$ cat src/rtl/clock_pkg.sv
// Shared types for the four-phase clock source: phase and state enums plus
// the P/Q/R line encoding of each phase.
package clock_pkg;

    typedef enum logic [1:0] {
        PH_W = 2'd0,
        PH_X = 2'd1,
        PH_Y = 2'd2,
        PH_Z = 2'd3
    } phase_t;

    typedef enum logic [2:0] {
        ST_STOP  = 3'd0,
        ST_RUN_W = 3'd1,
        ST_RUN_X = 3'd2,
        ST_RUN_Y = 3'd3,
        ST_RUN_Z = 3'd4
    } state_t;

    // {P,Q,R}; adjacent phases differ in P plus exactly one of Q or R.
    localparam logic [2:0] PQR_W = 3'b101;
    localparam logic [2:0] PQR_X = 3'b011;
    localparam logic [2:0] PQR_Y = 3'b110;
    localparam logic [2:0] PQR_Z = 3'b000;

    function automatic phase_t phase_of(input state_t s);
        case (s)
            ST_RUN_W: return PH_W;
            ST_RUN_X: return PH_X;
            ST_RUN_Y: return PH_Y;
            default:  return PH_Z;
        endcase
    endfunction

    function automatic logic [2:0] pqr_of(input phase_t p);
        case (p)
            PH_W:    return PQR_W;
            PH_X:    return PQR_X;
            PH_Y:    return PQR_Y;
            default: return PQR_Z;
        endcase
    endfunction

endpackage

$ cat src/rtl/phase_tick_counter.sv
// Modulo-PHASE_TICKS up-counter with enable and clear; tc flags the last
// tick of a phase while enabled.
module phase_tick_counter #(
    parameter int PHASE_TICKS = 4,
    parameter int CNT_W       = 8
) (
    input  logic             clk,
    input  logic             rst_n,
    input  logic             en,
    input  logic             clr,
    output logic [CNT_W-1:0] cnt,
    output logic             tc
);

    localparam logic [CNT_W-1:0] LAST = CNT_W'(PHASE_TICKS - 1);

    assign tc = en && (cnt == LAST);

    always_ff @(posedge clk or negedge rst_n) begin
        if (!rst_n) begin
            cnt <= '0;
        end else if (clr) begin
            cnt <= '0;
        end else if (en) begin
            cnt <= (cnt == LAST) ? '0 : cnt + CNT_W'(1);
        end
    end

endmodule

$ cat src/rtl/clock_phase_generator.sv
// Four-phase (W/X/Y/Z) clock source: sequences registered P/Q/R phase-select
// lines and the BOP run gate. Define CLOCK_PHASE_MONITOR_EN for feedback checks.
//
// state    | meaning
// ST_STOP  | idle, BOP low, lines parked at Z encoding, RUN sampled every CLK
// ST_RUN_W | W phase, PHASE_TICKS CLKs
// ST_RUN_X | X phase
// ST_RUN_Y | Y phase
// ST_RUN_Z | Z phase; RUN sampled on the last tick to continue or stop
module clock_phase_generator
    import clock_pkg::*;
#(
    parameter int PHASE_TICKS = 4,
    parameter int CNT_W       = 8
) (
    input  logic       CLK,
    input  logic       RSTN,
    input  logic       RUN,
`ifdef CLOCK_PHASE_MONITOR_EN
    input  logic       WDA,
    input  logic       XDA,
    input  logic       YDA,
    input  logic       ZDA,
    output logic       PHASE_ERR,
`endif
    output logic       BOP,
    output logic       CGPP,
    output logic       CGPPN,
    output logic       CGQP,
    output logic       CGQPN,
    output logic       CGRP,
    output logic       CGRPN,
    output logic [1:0] PHASE,
    output logic       CYCLE_STB,
    output logic       RUNNING
);

    // Strobe is registered, so it is armed one tick before Z's last tick.
    localparam logic [CNT_W-1:0] STB_ARM = CNT_W'(PHASE_TICKS - 2);

    state_t           state;
    state_t           state_nxt;
    logic [CNT_W-1:0] tick_cnt;
    logic             tick_tc;
    logic [2:0]       pqr_nxt;

    phase_tick_counter #(
        .PHASE_TICKS(PHASE_TICKS),
        .CNT_W      (CNT_W)
    ) u_tick (
        .clk  (CLK),
        .rst_n(RSTN),
        .en   (state != ST_STOP),
        .clr  (state == ST_STOP),
        .cnt  (tick_cnt),
        .tc   (tick_tc)
    );

    always_comb begin
        state_nxt = state;
        case (state)
            ST_STOP:  if (RUN)     state_nxt = ST_RUN_W;
            ST_RUN_W: if (tick_tc) state_nxt = ST_RUN_X;
            ST_RUN_X: if (tick_tc) state_nxt = ST_RUN_Y;
            ST_RUN_Y: if (tick_tc) state_nxt = ST_RUN_Z;
            ST_RUN_Z: if (tick_tc) state_nxt = RUN ? ST_RUN_W : ST_STOP;
            default:               state_nxt = ST_STOP;
        endcase
    end

    assign pqr_nxt = pqr_of(phase_of(state_nxt));

    always_ff @(posedge CLK or negedge RSTN) begin
        if (!RSTN) begin
            state                  <= ST_STOP;
            PHASE                  <= PH_Z;
            {CGPP, CGQP, CGRP}     <= PQR_Z;
            {CGPPN, CGQPN, CGRPN}  <= ~PQR_Z;
            BOP                    <= 1'b0;
            RUNNING                <= 1'b0;
            CYCLE_STB              <= 1'b0;
        end else begin
            state                  <= state_nxt;
            PHASE                  <= phase_of(state_nxt);
            {CGPP, CGQP, CGRP}     <= pqr_nxt;
            {CGPPN, CGQPN, CGRPN}  <= ~pqr_nxt;
            BOP                    <= (state_nxt != ST_STOP);
            RUNNING                <= (state_nxt != ST_STOP);
            CYCLE_STB              <= (state == ST_RUN_Z) && (tick_cnt == STB_ARM);
        end
    end

`ifdef CLOCK_PHASE_MONITOR_EN
    logic [3:0] fb;
    logic       fb_bad;

    assign fb = {ZDA, YDA, XDA, WDA};

    // Tick 0 of each phase is skipped to tolerate driver delay.
    always_comb begin
        fb_bad = 1'b0;
        if (state == ST_STOP)
            fb_bad = |fb;
        else if (tick_cnt != '0)
            fb_bad = (fb != (4'b0001 << PHASE));
    end

    always_ff @(posedge CLK or negedge RSTN) begin
        if (!RSTN)
            PHASE_ERR <= 1'b0;
        else if (fb_bad)
            PHASE_ERR <= 1'b1;
    end
`endif

endmodule
$ cat config.mk
export PLATFORM = ihp-sg13g2
export DESIGN_NAME = clock_phase_generator
export DESIGN_NICKNAME = d
export VERILOG_FILES = /design/src/rtl/clock_pkg.sv /design/src/rtl/phase_tick_counter.sv /design/src/rtl/clock_phase_generator.sv
export SDC_FILE = /design/constraint.sdc
export NUM_CORES = 1
export LEC_CHECK = 0
export BUFFER_PORTS_ARGS = -buffer_cell sg13g2_buf_4
export CAP_MARGIN = 25
export CORE_AREA = 18 18 81 84
export CTS_BUF_LIST = sg13g2_buf_4 sg13g2_buf_8
export DETAILED_ROUTE_END_ITERATION = 10
export DIE_AREA = 0 0 99 102
export PLACE_DENSITY = 0.66
export SLEW_MARGIN = 10
export SYNTH_ARGS = -nofsm -noshare
export SYNTH_HDL_FRONTEND = slang
export SYNTH_SLANG_ARGS = --single-unit
$ cat constraint.sdc
create_clock -name CLK -period 1.1 [get_ports CLK]
set_input_delay 0.165 -clock CLK [delete_from_list [all_inputs] [get_ports CLK]]
set_output_delay 0.165 -clock CLK [all_outputs]
set_load 0.05 [all_outputs]
==> impl_metrics.csv, run 1 <==
group,metric,value,unit
routing,vias,540,
critical_path,worst-setup-path-type,"flop to flop",
timing,post-route-period-util,88.2,%
final_layout,multi_input_area,506,um2
routing,drc,0,
min_path,hp-class,"input port to asynchronous set/reset pin",
final_layout,fillers,241,
logic_synthesis,ys_seq_elements,17,
final_layout,diodes,0,
cts,clk_latency,0.18,ns
timing,setup_viol,0,
logic_synthesis,syn-instance-count,76,
power,combPwrFrac,34.4,%
floorplanning,placement_rows,17,
critical_path,crit_path_start_kind,"flop",
timing,hold_viol,0,
power,power.total,2260,uW
cts,clkSinkCount,17,
critical_path,crit_family,"simple AND/OR/NAND/NOR gates",
grt,use_metal2,8.74,%
critical_path,worstPathRequired,1.15,ns
logic_synthesis,syn-num-nets,79,
logic_synthesis,synth_area,1390,um2
floorplanning,die_area,10100,um2
cts,cts_root_buffer,"buf_4",
critical_path,reg2regPathDepth,4,
power,pwr-share-clk,14.0,%
grt,grt_max_degree,9,
grt,grt_pass1_wl,3.48,mm
power,p_sw_share,32.0,%
final_layout,syn_to_final_growth,18.9,%
cts,cts_max_path_buffers,2,
timing,tightest_slew,0.222,ns
floorplanning,start_util,34.7,%
routing,wl,2.06,mm
final_layout,fin_nets,97,
timing,layout_min_cycle_time,0.970,ns
power,p_leak,0.157,uW
critical_path,path_depth,4,
critical_path,max_stage_delay,0.21,ns
cts,tritoncts,"done",
critical_path,crit_chain,"nor4_2 -> nand3_1 -> nand3_1 -> nand4_1",
grt,grt_usage,3.30,%
timing,layout_setup_ws,0.130,ns
grt,first_global_vias,558,
critical_path,worstPathArrival,1.02,ns
cts,post-cts-setup-buffers,0,
power,power.density,1370,nW/um2
timing,drv_slew,0,
floorplanning,die_width,99,um
critical_path,crit_top_cell,"nand3_1",
final_layout,post-route-util,41.2,%
cts,h-tree-depth,2,
cts,clkTransAtPathRegs,0.04,ns
cts,cts_buffers,5,
grt,grt-busiest-layer,"Metal2",
timing,fmax,1.03,GHz
power,seq_power_share,51.6,%
final_layout,layout-drive-gt1-share,22.1,%
cts,cts_resized,0,
grt,use_metal3,4.83,%
timing,rsz0062_at_grt,"no",
critical_path,cp-end-kind,"flop",
placement,dpl.hpwl,1.60,mm
grt,grt_util_metal4,0,%
power,intPower,1530,uW
placement,place_worst_setup_slack,0.151,ns
cts,ctsHoldBuffers,0,
routing,viasPerCell,5.68,
timing,slew-limit-headroom,91.2,%
placement,port_buffers,13,
timing,drv_fanout,0,
floorplanning,io_pins,14,
logic_synthesis,ys_seq_area_share,59.9,%
power,p_sw,723,uW
floorplanning,taps,0,
routing,drt-initial-drc-count,22,
critical_path,path_max_fanout,5,
logic_synthesis,yosysWarnings,1,
final_layout,seq_area,833,um2
timing,tns,0,ns
run_status,status,"finished, final reports clean",
critical_path,worst-path-buf-inv,0,
grt,antenna_found_initial,0,
routing,antenna_left,0,
power,ir_drop,5.40,mV
logic_synthesis,synth_cell_types,22,
timing,clock_skew,0.00155,ns
grt,grt-ovfl-total,0,
logic_synthesis,syn_avg_cell_area,18.3,um2
routing,wl_per_cell,21.7,um
floorplanning,core_area,4010,um2
run,max_cap_viol_count,0,
placement,place_congestion,0.436,
critical_path,slowest_stage,"dfrbpq_1",
floorplanning,die_h,102,um
routing,drt_first_pass_iters,4,
==> registers in the layout, indices dropped and copies added, names as in the netlist <==
register	flops
PHASE	1
CGQPN	1
CGRPN	1
CGPP	1
u_tick.cnt	8
state	2
CGRP	1
CYCLE_STB	1
RUNNING	1
==> logic make-up after synthesis <==
family,after synthesis,share of synthesized area [%]
AND/OR/NAND/NOR,40,26.4
flip-flops,17,59.9
buffers and inverters,8,3.66
XOR/XNOR,7,7.31
AO/OA/AOI/OAI,4,2.74
==> path summary, 6_finish.rpt <==
check | start | slack [ns] | endpoint
max in group asynchronous | RSTN | 0.66 | state[2]
min in group CLK | RUN | 0.20 | RUNNING
hold reg to reg | u_tick.cnt[1] | 0.33 | CYCLE_STB
hold / removal | RSTN | 0.16 | RUNNING
setup / recovery | u_tick.cnt[2] | 0.13 | PHASE[0]
setup reg to reg | u_tick.cnt[2] | 0.13 | PHASE[0]
==> cell usage after synthesis, drive strengths merged <==
library cell | n | area, um2
nand2b | 1 | 9.07
a21oi | 1 | 9.07
xnor2 | 3 | 43.5
nor2 | 13 | 98.0
and3 | 1 | 12.7
a22oi | 1 | 10.8
nand4 | 3 | 32.7
nand2 | 7 | 50.8
nor4 | 1 | 21.8
inv | 4 | 21.8
nor3 | 2 | 18.1
nor2b | 1 | 9.07
nand3b | 2 | 25.4
and2 | 1 | 9.07
dfrbpq | 17 | 833
and4 | 1 | 16.3
or2 | 1 | 9.07
xor2 | 4 | 58.1
buf | 4 | 29.0
o21ai | 2 | 18.1
nand3 | 6 | 54.4
==> layout make-up <==
type / count / share of cell area [%]
Clock buffer: 5 / 4.39
Clock inverter: 3 / 0.988
Inverter: 4 / 1.32
Multi-Input combinational cell: 51 / 30.6
Sequential cell: 17 / 50.4
Timing Repair Buffer: 15 / 12.3
==> power groups by stage <==
stage / registers, uW / clock network, uW / logic (uW)
final: 1160 / 317 / 777
after global routing: 1190 / 357 / 843
after CTS: 1170 / 328 / 788
after detailed placement: 1180 / 0 / 785
after global placement: 1170 / 0 / 775
after floorplan: 1270 / 0 / 428
==> stage by stage <==
| step | cell area (um2) | std cells | hold WS (ns) |
|---|---|---|---|
| 5_1_grt | 1650 | 95 | 0.144 |
| 3_5_place_dp | 1560 | 87 | 0.324 |
| 2_1_floorplan | 1390 | 76 | 0.262 |
| 6_report | 1650 | 95 | 0.156 |
| 3_3_place_gp | 1560 | 87 | 0.302 |
| 4_1_cts | 1650 | 95 | 0.151 |
==> routing by layer <==
layer,share of wire [%],routed length [um]
Metal3,43,887
Metal5,0,0
Metal4,2.0,42
Metal2,55,1130
==> cell usage in the layout, fill, tap and decap left out, drive strengths merged <==
cell and count:
a21oi 1, a22oi 1, and2 1, and3 1
and4 1, buf 20, dfrbpq 17, inv 7
nand2 7, nand2b 1, nand3 6, nand3b 2
nand4 3, nor2 13, nor2b 1, nor3 2
nor4 1, o21ai 2, or2 1, xnor2 3
xor2 4
Note: power is estimated with default switching activity, not from simulation.
==> run 2: changes to the inputs <==
- PLACE_DENSITY: 0.66 -> not set
- SKIP_CTS_REPAIR_TIMING: not set -> 1
- SLEW_MARGIN: 10 -> 20
==> run 2 against run 1 <==
First-iteration DRC count fell by 27%. Register-to-register slack about the same. Clock skew is 0.0019 ns higher. Largest power group unchanged. Cell area is the same. Critical path type unchanged. Global-route usage is 0.15 points higher. Utilization stayed put.
==> impl_metrics.csv, run 2 (same netlist as run 1, synthesis figures left out) <==
group,metric,value,unit
floorplanning,placement_rows,17,
cts,h-tree-depth,2,
placement,place_worst_setup_slack,0.148,ns
cts,cts_buffers,5,
power,power.density,1370,nW/um2
final_layout,largest_reg_flops,8,
cts,clkSinkCount,17,
routing,wl_per_cell,21.2,um
grt,grt_usage,3.44,%
floorplanning,die_h,102,um
cts,clk_latency,0.19,ns
power,p_leak,0.154,uW
final_layout,layout-drive-gt1-share,22.1,%
timing,slew-limit-headroom,92.6,%
timing,drv_slew,0,
placement,place_area,1560,um2
placement,port_buffers,13,
routing,drt_first_pass_iters,4,
timing,drv_fanout,0,
critical_path,crit_top_cell,"nand3_1",
power,ir_drop,7.52,mV
grt,grt_pass1_wl,3.56,mm
cts,cts_root_buffer,"buf_4",
routing,wl,2.01,mm
final_layout,regMostFlops,"u_tick.cnt",
critical_path,max_stage_delay,0.23,ns
critical_path,crit_chain,"nor4_2 -> nand3_1 -> nand3_1 -> nand4_1",
final_layout,diodes,0,
cts,cts_max_path_buffers,2,
timing,clock_skew,0.00343,ns
min_path,hp-class,"input port to asynchronous set/reset pin",
final_layout,final_common_cell,"buf_4",
floorplanning,taps,0,
floorplanning,start_util,34.7,%
run_status,status,"finished, final reports clean",
final_layout,layout_common_cells,"buf_4 (18), dfrbpq_1 (17), nor2_1 (12)",
timing,tns,0,ns
grt,antenna_found_initial,0,
cts,tritoncts,"done",
power,power.total,2260,uW
final_layout,top_regs,"u_tick.cnt x8, state x2",
critical_path,cp-end-kind,"flop",
routing,drt-initial-drc-count,16,
final_layout,fin_nets,97,
critical_path,path_max_fanout,5,
timing,hold_viol,0,
run,max_cap_viol_count,0,
critical_path,worstPathArrival,1.02,ns
timing,layout_min_cycle_time,0.967,ns
grt,grt_max_degree,9,
timing,rsz0062_at_grt,"no",
final_layout,fillers,260,
cts,clkTransAtPathRegs,0.04,ns
floorplanning,io_pins,14,
routing,viasPerCell,5.80,
timing,layout_setup_ws,0.133,ns
final_layout,syn_to_final_growth,18.9,%
routing,antenna_left,0,
grt,first_global_vias,607,
routing,vias,551,
floorplanning,core_area,4010,um2
floorplanning,die_area,10100,um2
routing,drc,0,
floorplanning,die_width,99,um
critical_path,worst-setup-path-type,"flop to flop",
critical_path,worstPathRequired,1.15,ns
final_layout,final_cell_area,1650,um2
timing,tightest_slew,0.186,ns
placement,place_congestion,0.457,
placement,dpl.hpwl,1.51,mm
grt,grt-ovfl-total,0,
timing,setup_viol,0,
timing,fmax,1.03,GHz
critical_path,slowest_stage,"dfrbpq_1",
timing,post-route-period-util,87.9,%
critical_path,crit_path_start_kind,"flop",
-- run 2: cell counts in the layout (fill, tap and decap cells not counted) --
Identical to the previous run, type by type.
-- run 2: worst max-delay path, delay by kind of cell, from the launching register on --
family	cells	cell delay [ns]
simple gates	4	0.60
flops	1	0.23
-- run 2: layout make-up --
type	instances	area, um2	area share, %
clock buffers	5	72.6	4.39
repair buffers	15	203	12.3
clock inverters	3	16.3	0.988
inverters	4	21.8	1.32
multi-input cells	51	506	30.6
flip-flops and latches	17	833	50.4
-- run 2: layer usage --
layer	routed length, um	GRT usage, %	part of all wire, %	vias up
Metal5	0	0	0	-
Metal4	8	0	0.40	0
Metal3	893	5.54	44	2
Metal2	1110	8.51	55	244
Metal1	-	-	-	305
-- run 2: final timing paths --
check                         startpoint       endpoint  slack [ns]  depth (start not counted)
setup / recovery           u_tick.cnt[4]           CGPP        0.13                          4
hold / removal                      RSTN  u_tick.cnt[5]        0.18                          1
setup reg to reg           u_tick.cnt[4]           CGPP        0.13                          4
hold reg to reg            u_tick.cnt[0]  u_tick.cnt[0]        0.31                          1
max in group asynchronous           RSTN           CGPP        0.67                          2
min in group CLK                     RUN        RUNNING        0.19                          3
-- run 2: metrics by stage --
step	util [%]	cells	hold WS [ns]
4_1_cts	41.2	95	0.181
6_report	41.2	95	0.180
3_5_place_dp	39.0	87	0.303
3_3_place_gp	39.0	87	0.301
2_1_floorplan	-	76	0.262
5_1_grt	41.2	95	0.172
-- run 2: power breakdown --
| group | internal [uW] | switching, uW |
|---|---|---|
| sequential | 1080 | 84.7 |
| combinational | 282 | 491 |
| clock | 175 | 148 |
| total | 1530 | 723 |
==> run 3: changes to the inputs <==
- SYNTH_HIERARCHICAL: not set -> 1
==> run 3 against run 2 <==
The run now ends with negative setup slack unresolved. Hold slack worse by 0.024 ns. Total power up 5.9%. Register-to-register slack worse by 0.14 ns. Clock power down 2%. Clock-buffer cell count unchanged. Non-clock buffer count up 14. Clock skew down 0.0016 ns. Wire length up 24%. Highest routed layer unchanged.
==> impl_metrics.csv, run 3 <==
group,metric,value,unit
run_status,status,"finished with violations",
run_status,violations,"negative setup slack",
final_layout,syn_to_final_growth,24.8,%
routing,wl,2.49,mm
final_layout,largest_reg_flops,8,
grt,grt_pass1_wl,4.02,mm
grt,antenna_found_initial,0,
logic_synthesis,yosysWarnings,4,
floorplanning,placement_rows,17,
timing,rsz0062_at_grt,"yes",
power,combPwrFrac,39.5,%
floorplanning,core_area,4010,um2
routing,wl_per_cell,21.2,um
power,seq_power_share,47.3,%
final_layout,layout-drive-gt1-share,27.4,%
power,ir_drop,5.12,mV
logic_synthesis,yosysTopAreaCell,"dfrbpq_1",
critical_path,r2r_slack,-0.006,ns
power,p_sw_share,33.1,%
critical_path,crit_family,"simple AND/OR/NAND/NOR gates",
placement,place_congestion,0.447,
floorplanning,die_width,99,um
logic_synthesis,syn_avg_cell_area,17.8,um2
critical_path,slowest_stage,"or4_2",
min_path,hp-class,"input port to asynchronous set/reset pin",
logic_synthesis,synth_area_leaders,"dfrbpq_1 (55%), nor2b_1 (4.2%), o21ai_1 (3.6%), nor2_1 (3.3%), inv_1 (2.9%)",
power,power.total,2390,uW
routing,drt_first_pass_iters,4,
floorplanning,taps,0,
floorplanning,die_area,10100,um2
logic_synthesis,synth_commonest_cells,"dfrbpq_1 (17), inv_1 (8), nor2_1 (7), nor2b_1 (7), o21ai_1 (6)",
final_layout,diodes,0,
final_layout,final_cell_area,1890,um2
cts,cts_buffers,5,
routing,viasPerCell,5.65,
final_layout,layout_common_cells,"buf_4 (18), buf_1 (16), dfrbpq_1 (14)",
cts,h-tree-depth,2,
timing,post-route-period-util,101,%
run,max_cap_viol_count,0,
grt,grt-ovfl-total,0,
logic_synthesis,ys_seq_elements,17,
critical_path,reg2regPathDepth,6,
critical_path,r2r-start,"u_tick/cnt[6]",
placement,dpl.hpwl,1.90,mm
cts,cts_max_path_buffers,2,
critical_path,path_depth,6,
critical_path,worst-path-buf-inv,0,
grt,grt_max_degree,9,
final_layout,top_regs,"u_tick/cnt x8, state x3",
critical_path,crit_path_end,"RUNNING",
placement,port_buffers,13,
logic_synthesis,syn-num-nets,88,
timing,whs,0.155,ns
floorplanning,io_pins,14,
critical_path,critPathLaunch,"u_tick/cnt[6]",
logic_synthesis,synth_cell_types,27,
critical_path,worstPathRequired,1.16,ns
cts,clkSinkCount,17,
power,p_leak,0.143,uW
power,intPower,1600,uW
logic_synthesis,ys_seq_area_share,54.9,%
timing,drv_slew,0,
cts,clk_latency,0.18,ns
placement,place_area,1770,um2
routing,drc,0,
floorplanning,die_h,102,um
timing,tightest_slew,0.233,ns
routing,dr_wl_metal3,1.12,mm
routing,antenna_left,0,
cts,clkTransAtPathRegs,0.04,ns
timing,drv_fanout,0,
routing,vias,661,
timing,hold_viol,0,
power,p_sw,792,uW
floorplanning,start_util,37.8,%
critical_path,cp-end-kind,"flop",
cts,tritoncts,"done",
timing,layout_min_cycle_time,1.11,ns
power,power.density,1260,nW/um2
logic_synthesis,syn-instance-count,85,
critical_path,path_max_fanout,4,
timing,setup_viol,1,
grt,grt_usage,3.79,%
final_layout,regMostFlops,"u_tick/cnt",
routing,wl_metal2,1.34,mm
final_layout,fin_nets,119,
critical_path,max_stage_delay,0.24,ns
timing,clock_skew,0.00183,ns
final_layout,final_common_cell,"buf_4",
critical_path,worstPathArrival,1.16,ns
logic_synthesis,synthDominantCellAreaShare,54.9,%
timing,layout_setup_ws,-0.00627,ns
critical_path,crit_path_start_kind,"flop",
logic_synthesis,yosysMostFrequentCell,"dfrbpq_1",
timing,fmax,0.904,GHz
grt,first_global_vias,674,
timing,slew-limit-headroom,90.7,%
cts,cts_root_buffer,"buf_4",
logic_synthesis,synth-main-ff-cell,"dfrbpq_1",
power,pwr-share-clk,13.3,%
routing,drt-initial-drc-count,48,
critical_path,worst-setup-path-type,"flop to flop",
logic_synthesis,synth_area,1520,um2
routing,wl_metal4,25,um
critical_path,crit_chain,"or4_2 -> nor3_2 -> nor2b_2 -> nor2b_1 -> nor4_1 -> a21oi_1",
critical_path,r2r_end,"RUNNING",
[run 3: changes by cell type after synthesis, sizes merged, moves of 2 or more]
cell,previous run,this run
xor2,4,2
or3,0,4
nand3,6,2
a21oi,1,4
inv,4,8
nor2b,1,7
nand2,7,2
nor2,13,8
nor4,1,4
o21ai,2,6
[run 3: through the flow]
| step | instances | util [%] | setup WS (ns) | setup TNS, ns |
|---|---|---|---|---|
| 2_1_floorplan | 85 | - | 0.00855 | 0 |
| 6_report | 117 | 47.2 | -0.00627 | -0.00627 |
| 3_5_place_dp | 107 | 44.2 | -0.00797 | -0.0151 |
| 5_1_grt | 117 | 47.2 | -0.0709 | -0.479 |
| 4_1_cts | 115 | 46.4 | -0.0247 | -0.0483 |
| 3_3_place_gp | 107 | 44.2 | 0.0409 | 0 |
[run 3: kinds of logic (layout without fill, tap and decap cells)]
family / after synthesis / count (layout) / synth area share, %
buffers and inverters: 13 / 45 / 5.74
XOR/XNOR: 4 / 4 / 3.83
AO/OA/AOI/OAI: 12 / 12 / 7.53
AND/OR/NAND/NOR: 38 / 38 / 26.8
multiplexers: 1 / 1 / 1.20
flip-flops: 17 / 17 / 54.9
[run 3: worst reg2reg max path, stage delays in order (launching register included)]
cell and delay [ns]:
dfrbpq_2 0.19, or4_2 0.24, nor3_2 0.08, nor2b_2 0.17, nor2b_1 0.11, nor4_1 0.13
a21oi_1 0.06
[run 3: worst min-delay path by stage]
stage,startpoint,slack [ns],endpoint,cells after the start
2_1_floorplan,RSTN,0.26,CGQPN,0
5_1_grt,RSTN,0.14,u_tick/cnt[6],1
6_report,RSTN,0.16,u_tick/cnt[6],1
4_1_cts,RSTN,0.15,u_tick/cnt[6],1
3_3_place_gp,u_tick/cnt[1],0.32,CYCLE_STB,2
3_5_place_dp,u_tick/cnt[1],0.31,CYCLE_STB,2
[run 3: area by class of cell]
cell class                 instances  area, um2
sequential                        17        838
inverter                           8       43.5
multi-input combinational         55        617
clock inverter                     3       16.3
fill                             239       2120
clock buffer                       5       72.6
timing repair buffer              29        305
[run 3: power by group through the flow]
stage	clock network [uW]	registers, uW	logic, uW
global route	357	1140	1030
finish	318	1130	943
floorplan	0	1270	475
global placement	0	1140	905
CTS	329	1130	921
detailed placement	0	1140	920
[run 3: per-layer routing]
layer	GRT usage [%]	vias to the layer above	part of all wire, %
Metal1	-	362	-
Metal2	9.97	295	54
Metal3	5.61	4	45
Metal4	0	0	1.0
Metal5	0	-	0
